[config.mk]
export PLATFORM = ihp-sg13g2
export DESIGN_NAME = sram_req_ctrl_flat
export DESIGN_NICKNAME = d
export VERILOG_FILES = /design/src/rtl/sram_req_ctrl_if.sv /design/src/rtl/sram_req_ctrl.sv /design/src/flat_wrapper.sv
export SDC_FILE = /design/constraint.sdc
export NUM_CORES = 1
export LEC_CHECK = 0
export BUFFER_PORTS_ARGS = -buffer_cell sg13g2_buf_2
export CAP_MARGIN = 20
export CORE_MARGIN = 20
export CORE_UTILIZATION = 48
export DETAILED_ROUTE_END_ITERATION = 7
export PLACE_DENSITY_LB_ADDON = 0.15
export SLEW_MARGIN = 25
export SYNTH_ARGS = -nofsm -noshare
export SYNTH_HDL_FRONTEND = slang
export SYNTH_SLANG_ARGS = --single-unit
export TNS_END_PERCENT = 50
[constraint.sdc]
create_clock -name clk_i -period 0.8 [get_ports clk_i]
set_input_delay 0.12 -clock clk_i [delete_from_list [all_inputs] [get_ports clk_i]]
set_output_delay 0.12 -clock clk_i [all_outputs]
set_load 0.05 [all_outputs]
[src/rtl/sram_req_ctrl_if.sv]
// Single-port SRAM macro port. The slave modport is the controller side that
// drives the strobes and samples the one-cycle-latency read data.
interface sram_if #(
  parameter int BIT_WIDTH  = 64,
  parameter int WORD_DEPTH = 512
);
  localparam int AW = $clog2(WORD_DEPTH);

  logic                   en_i;
  logic                   wen_i;
  logic [BIT_WIDTH/8-1:0] bm_i;
  logic [AW-1:0]          addr_i;
  logic [BIT_WIDTH-1:0]   dat_i;
  logic [BIT_WIDTH-1:0]   dat_o;

  modport slave (output en_i, wen_i, bm_i, addr_i, dat_i, input dat_o);
  modport macro (input en_i, wen_i, bm_i, addr_i, dat_i, output dat_o);
endinterface

[src/rtl/sram_req_ctrl.sv]
// Valid/ready request front-end for a single-port SRAM with a credit-protected
// response FIFO, so read data is never dropped under response backpressure.
module sram_req_ctrl #(
  parameter int BIT_WIDTH  = 64,
  parameter int WORD_DEPTH = 512,
  parameter int RSP_DEPTH  = 3
) (
  input  logic                          clk_i,
  input  logic                          rst_n_i,
  input  logic                          req_valid_i,
  output logic                          req_ready_o,
  input  logic                          req_we_i,
  input  logic [BIT_WIDTH/8-1:0]        req_bm_i,
  input  logic [$clog2(WORD_DEPTH)-1:0] req_addr_i,
  input  logic [BIT_WIDTH-1:0]          req_dat_i,
  output logic                          rsp_valid_o,
  input  logic                          rsp_ready_i,
  output logic [BIT_WIDTH-1:0]          rsp_dat_o,
  sram_if.slave                         sram
);
  localparam int CW = $clog2(RSP_DEPTH + 1);
  localparam int PW = (RSP_DEPTH > 1) ? $clog2(RSP_DEPTH) : 1;
  localparam logic [CW-1:0] CNT_MAX = CW'(RSP_DEPTH);
  localparam logic [PW-1:0] PTR_MAX = PW'(RSP_DEPTH - 1);

  logic [CW-1:0]        cnt_q, cnt_d;
  logic [CW-1:0]        occ_q, occ_d;
  logic [PW-1:0]        wr_ptr_q, wr_ptr_d;
  logic [PW-1:0]        rd_ptr_q, rd_ptr_d;
  logic                 rd_pend_q, rd_pend_d;
  logic [BIT_WIDTH-1:0] fifo_q [RSP_DEPTH];
  logic [BIT_WIDTH-1:0] fifo_d [RSP_DEPTH];

  logic accept, rd_acc, push, pop;

  function automatic logic [PW-1:0] ptr_inc(input logic [PW-1:0] p);
    return (p == PTR_MAX) ? '0 : p + 1'b1;
  endfunction

  // Ready depends only on the request and registered credits, never on rsp_ready_i.
  assign req_ready_o = rst_n_i & (req_we_i | (cnt_q < CNT_MAX));
  assign accept      = req_valid_i & req_ready_o;
  assign rd_acc      = accept & ~req_we_i;
  assign push        = rd_pend_q;
  assign rsp_valid_o = (occ_q != '0);
  assign pop         = rsp_valid_o & rsp_ready_i;
  assign rsp_dat_o   = rsp_valid_o ? fifo_q[rd_ptr_q] : '0;

  assign sram.en_i   = accept;
  assign sram.wen_i  = accept & req_we_i;
  assign sram.bm_i   = (accept & req_we_i) ? req_bm_i : '0;
  assign sram.addr_i = req_addr_i;
  assign sram.dat_i  = req_dat_i;

  always_comb begin
    cnt_d     = cnt_q;
    occ_d     = occ_q;
    wr_ptr_d  = wr_ptr_q;
    rd_ptr_d  = rd_ptr_q;
    rd_pend_d = rd_acc;
    fifo_d    = fifo_q;
    if (rd_acc && !pop)      cnt_d = cnt_q + 1'b1;
    else if (!rd_acc && pop) cnt_d = cnt_q - 1'b1;
    if (push && !pop)        occ_d = occ_q + 1'b1;
    else if (!push && pop)   occ_d = occ_q - 1'b1;
    if (push) begin
      fifo_d[wr_ptr_q] = sram.dat_o;
      wr_ptr_d         = ptr_inc(wr_ptr_q);
    end
    if (pop) rd_ptr_d = ptr_inc(rd_ptr_q);
  end

  always_ff @(posedge clk_i) begin
    fifo_q <= fifo_d;
    if (!rst_n_i) begin
      cnt_q     <= '0;
      occ_q     <= '0;
      wr_ptr_q  <= '0;
      rd_ptr_q  <= '0;
      rd_pend_q <= 1'b0;
    end else begin
      assert (!(push && occ_q == CNT_MAX));
      cnt_q     <= cnt_d;
      occ_q     <= occ_d;
      wr_ptr_q  <= wr_ptr_d;
      rd_ptr_q  <= rd_ptr_d;
      rd_pend_q <= rd_pend_d;
    end
  end
endmodule

[src/flat_wrapper.sv]
// flat-port wrapper written by rule: the top's interface ports become plain ports
module sram_req_ctrl_flat 
#(
  parameter int BIT_WIDTH  = 64,
  parameter int WORD_DEPTH = 512,
  parameter int RSP_DEPTH  = 3
)
  (clk_i, rst_n_i, req_valid_i, req_ready_o, req_we_i, req_bm_i, req_addr_i, req_dat_i, rsp_valid_o, rsp_ready_i, rsp_dat_o, sram_en_i, sram_wen_i, sram_bm_i, sram_addr_i, sram_dat_i, sram_dat_o);
  sram_if #(.BIT_WIDTH(BIT_WIDTH), .WORD_DEPTH(WORD_DEPTH)) sram_i ();
  input  logic clk_i;
  input  logic rst_n_i;
  input  logic req_valid_i;
  output logic req_ready_o;
  input  logic req_we_i;
  input  logic [BIT_WIDTH/8-1:0] req_bm_i;
  input  logic [$clog2(WORD_DEPTH)-1:0] req_addr_i;
  input  logic [BIT_WIDTH-1:0] req_dat_i;
  output logic rsp_valid_o;
  input  logic rsp_ready_i;
  output logic [BIT_WIDTH-1:0] rsp_dat_o;
  output wire logic [$bits(sram_i.en_i)-1:0] sram_en_i;
  output wire logic [$bits(sram_i.wen_i)-1:0] sram_wen_i;
  output wire logic [$bits(sram_i.bm_i)-1:0] sram_bm_i;
  output wire logic [$bits(sram_i.addr_i)-1:0] sram_addr_i;
  output wire logic [$bits(sram_i.dat_i)-1:0] sram_dat_i;
  input wire logic [$bits(sram_i.dat_o)-1:0] sram_dat_o;
  assign sram_en_i = sram_i.en_i;
  assign sram_wen_i = sram_i.wen_i;
  assign sram_bm_i = sram_i.bm_i;
  assign sram_addr_i = sram_i.addr_i;
  assign sram_dat_i = sram_i.dat_i;
  assign sram_i.dat_o = sram_dat_o;
  sram_req_ctrl #(.BIT_WIDTH(BIT_WIDTH), .WORD_DEPTH(WORD_DEPTH), .RSP_DEPTH(RSP_DEPTH)) u_core (.clk_i(clk_i), .rst_n_i(rst_n_i), .req_valid_i(req_valid_i), .req_ready_o(req_ready_o), .req_we_i(req_we_i), .req_bm_i(req_bm_i), .req_addr_i(req_addr_i), .req_dat_i(req_dat_i), .rsp_valid_o(rsp_valid_o), .rsp_ready_i(rsp_ready_i), .rsp_dat_o(rsp_dat_o), .sram(sram_i));
endmodule
* After elaboration in Yosys (flattened, before gate mapping) *
Index checks and enable logic that the tools add are counted.

word-level totals
  word-level logic and storage cells = 54
  input bits = 150
  register bits = 201
  output and inout bits = 149

operators by class
  add/sub/neg operators = 6
  multiplexer cells = 14
  bitwise logic cells = 9
  $lt $le $gt $ge = 4
  reduce and logical (&&, ||, !) cells = 11
  eq/ne operators = 2

operators by type and width
  cell                 count
  $mux 64              4
  $bwmux 192           1
  $bmux 64 s2          1
  $demux 64 s2         1
  $mux 2               6
  $add 2x1->2 const B  4
  $mux 8               1
  $ge 3x3->1 const B   2
  $not 2->3            2
  $reduce_bool 2->1    3
  $and 1x1->1          5
  $logic_and 1x1->1    5
  $eq 2x2->1 const B   2
  $sub 2x1->2 const B  2
  $logic_not 1->1      3
  $lt 3x1->1 const B   1
  $lt 2x2->1 const B   1
  $not 1->1            1
  $or 1x1->1           1

* Depth between registers and ports, before layout *
  depth after elaboration = 9
  gate-level depth with buffers = 7
  depth with buffers taken out = 4

* Least setup slack after synthesis *
No wires, ideal clock.

  path type = reg-to-output
  start point = register u_core.rd_ptr_q[0]
  end point = output rsp_dat_o[0]
  cell stages (with the launch flop) = 7
  setup slack = -274 ps
  required time = 680 ps
  buffers on the path = 3
  arrival = 954 ps
  cells stage by stage = dfrbpq_1 > buf_4 > buf_8 > buf_4 > mux2_1 > a22oi_1 > nor2_1

between the ends
  word-level cells in the longest chain between the ends = 5

RTL lines
  what                                         RTL line             text
  from (decl)                                  sram_req_ctrl.sv:29  logic [PW-1:0] rd_ptr_q, rd_ptr_d;
  from (signal assigned)                       sram_req_ctrl.sv:86  rd_ptr_q <= rd_ptr_d;
  $not 2->3 (implied by the code)              sram_req_ctrl.sv:47  assign rsp_dat_o = rsp_valid_o ? fifo_q[rd_ptr_q] : '0;
  $bmux 64 s2                                  sram_req_ctrl.sv:47
  $mux 64 (implied by the code) (2 in series)  sram_req_ctrl.sv:47
  $mux 64                                      sram_req_ctrl.sv:47
  to (decl)                                    flat_wrapper.sv:20   output logic [BIT_WIDTH-1:0] rsp_dat_o;

No other way between the ends. The select of a mux whose other input is x is not followed.

* Final worst setup path *
  start point = register u_core.rd_ptr_q[0]
  end point = output rsp_dat_o[22]

Same word-level chain as after synthesis.

==> run summary <==
Drt drc = 0
Cells after DPL = 1,104
Slowest stage delay, CP = 0.19 ns
Initial DRC Count = 236
GRT Util Overall = 8.228%
Fin crit period = 1.329 ns
Critical Path End Type = primary output
FF+latch count, synth = 201
Number of well taps = 0
Syn Inst Count = 766
Int Pwr = 24.18 mW
Combinational share of power = 16.5%
Sequential power share = 54.6%
Unrepaired setup endpoints after global routing = true
Metal3 Use GR = 13.19%
Routability cong. = 0.5765
Vias/cell = 5.428
Clk sinks = 201
CP max FO = 7
H-tree depth reported by CTS = 2
Wire per inst = 29.20 um
Max-cap viol count = 0
Area share of the largest cell type after synthesis = 56.50%
Initial antenna violation count = 0
Fin crit share = 166.1%
Worst min path class = in -> reg
Clock latency on the worst-skew pair = 0.30 ns
Site row count = 49
Final wirelength = 33,960 um
Remaining Overflow, GRT = 0
CTS Buffer Depth = 3
Buffers & Inverters on Critical Path = 4
Worst Path Arrival = 1.21 ns
Synth area leader = dfrbpq_1
Slew @ Worst Pin = 0.1650 ns
Gr busiest metal = Metal2
Ranking of synthesized cells by area = dfrbpq_1 56%, mux2_1 27%, a22oi_1 4.0%
Switch Pwr = 5.602 mW
Max-Slew Margin vs Limit = 93.42%
Sequential share of the synthesized area = 56.50%
Global-route wire length before repair = 51,080 um
Leak = 915.3 nW
Switch share = 18.81%
# IOs = 299
Synth Area per Inst = 22.76 sq um
Synth warnings = 1
TritonCTS clock tree = built
Endpoints failing hold = 0
Starting Density = 49.51%
Worst clock skew = 0.005742 ns
Vias in the first global route = 6,994
Core box area = 35,210 sq um
Fin worst setup slack = -0.5285 ns
Largest net degree at the start of global routing = 9
N_diodes = 0
Slowest-stage cell, CP = dfrbpq_2
Cell variety after synth = 27
# nets final = 1,311
Final Max Slew Viols = 0
Synth Cell Area = 17,430 sq um
Crit-path cells = buf_1, nor2_2, buf_8, buf_2, a22oi_1, nor2_2, buf_8
Synth cell count leaders = 257 x mux2_1, 201 x dfrbpq_1, 87 x buf_1
Clock-pin slew on the worst setup and hold paths = 0.03 ns
P per Cell Area = 1189 nW/um^2
Vias = 6,313
CTS Root Cell = buf_8
Synth-to-Final Area Change = 43.72%
Crit path max-delay family = buffers and inverters
Die span in x = 230.6 um
# setup viols final = 262
Die span in y = 230.6 um
Pre-Repair DR Iteration Count = 4
Cts bufs inserted = 31
Failing checks = negative setup slack
GRT Metal2 Usage = 20.29%
Required @ worst endpoint = 0.68 ns
Count leader, synth = mux2_1
Clk pwr share = 29.0%
Die Area = 53,160 sq um
Post-route insts no fill = 1,163
Port Buffers = 152
Max Clk Rate = 752.7 MHz
Final Power = 29.79 mW
Worst setup SP type = register
Worst VDD drop = 0.02891 V
Max-fanout violation count = 0
Status = complete, but fails checks
DP HPWL = 25,670 um
Post-Route Utilization = 71.16%
Top_reg_cell synth = dfrbpq_1
Critical path type = reg -> out
Routed Antenna Nets = 0
Grt Metal4 use = 0.2035%
Share of cells above drive strength 1 = 32.33%
[cell usage in the layout, fill, tap and decap left out, drive strengths merged]
cell type and count:
and4 1, inv 6, tiehi 201, nand3b 2, and3 1, xor2 1, nor4 2, and2 10
nand2 2, nor2b 3, mux2 257, a21oi 9, a22oi 64, dlygate4sd3 3, nand2b 3, nor3 2
o21ai 2, xnor2 2, dfrbpq 201, nand4 1, buf 320, nor2 70
[logic make-up (layout without fill, tap and decap cells)]
| group | Yosys count | count (layout) | synth area share, % |
|---|---|---|---|
| AOI/OAI and AO/OA | 75 | 75 | 4.556 |
| xor gates and xnor gates | 3 | 3 | 0.2499 |
| buffers and inverters | 132 | 329 | 7.412 |
| DFF | 201 | 201 | 56.50 |
| muxes | 257 | 257 | 26.76 |
| other | 1 | 201 | 0.04164 |
| and+or+nand+nor | 97 | 97 | 4.487 |
[layout make-up]
type	instances	area, sq um
Tie cell	201	1459
Clock inverter	1	5.443
Inverter	5	45.36
Clock buffer	34	1433
Timing Repair Buffer	289	5695
Sequential cell	201	9859
Fill cell	1442	10160
Multi-Input combinational cell	432	6554
[power by group through the flow]
stage               clock, mW  sequential (mW)  combinational, mW
global placement            0             16.3               4.02
detailed placement          0             16.4               4.06
floorplan                   0             16.1               3.50
CTS                      8.70             16.3               4.79
finish                   8.62             16.3               4.90
global route             9.07             16.4               5.26
[registers in the layout, summed over array words and instances, names as in the netlist]
signal and count:
u_core.fifo_q 192, u_core.cnt_q 2, u_core.rd_ptr_q 2, u_core.push 1
u_core.wr_ptr_q 2, u_core.occ_q 2
[metal layers]
layer,up-vias,wire length [um]
Metal5,-,11
Metal4,4,358
Metal3,59,14820
Metal2,2840,18770
Metal1,3410,-
[metrics by stage]
| stage | instance area, sq um | TNS (ns) | worst slack, ns | hold WS [ns] |
|---|---|---|---|---|
| after floorplan | 19500 | -15.75 | -0.1241 | 0.2390 |
| after global placement | 20900 | -33.64 | -0.2506 | 0.2402 |
| after detailed placement | 20900 | -36.20 | -0.4234 | 0.2402 |
| after CTS | 24200 | -46.35 | -0.5502 | 0.005352 |
| after global routing | 25050 | -57.55 | -0.6140 | 0.001169 |
| final | 25050 | -42.45 | -0.5285 | 0.02733 |
[path summary, 6_finish.rpt]
kind	from	endpoint	slack, ns	cells after the start
hold reg to reg	u_core.fifo_q[127]	u_core.fifo_q[127]	0.31	1
hold / removal	sram_dat_o[51]	u_core.fifo_q[115]	0.03	2
setup / recovery	u_core.rd_ptr_q[0]	rsp_dat_o[22]	-0.53	7
setup reg to reg	u_core.push	u_core.fifo_q[139]	-0.12	6
[what timing repair did]
action | CTS | global route
hold buffers | 0 | 3
gates cloned | 0 | 0
setup buffers | 11 | 11
endpoints found under the setup margin | 257 | 270
resized for setup | 215 | 57
pin swaps | 44 | 44
hold endpoints to repair | 0 | 4
Power figures use the tool's default switching activity.
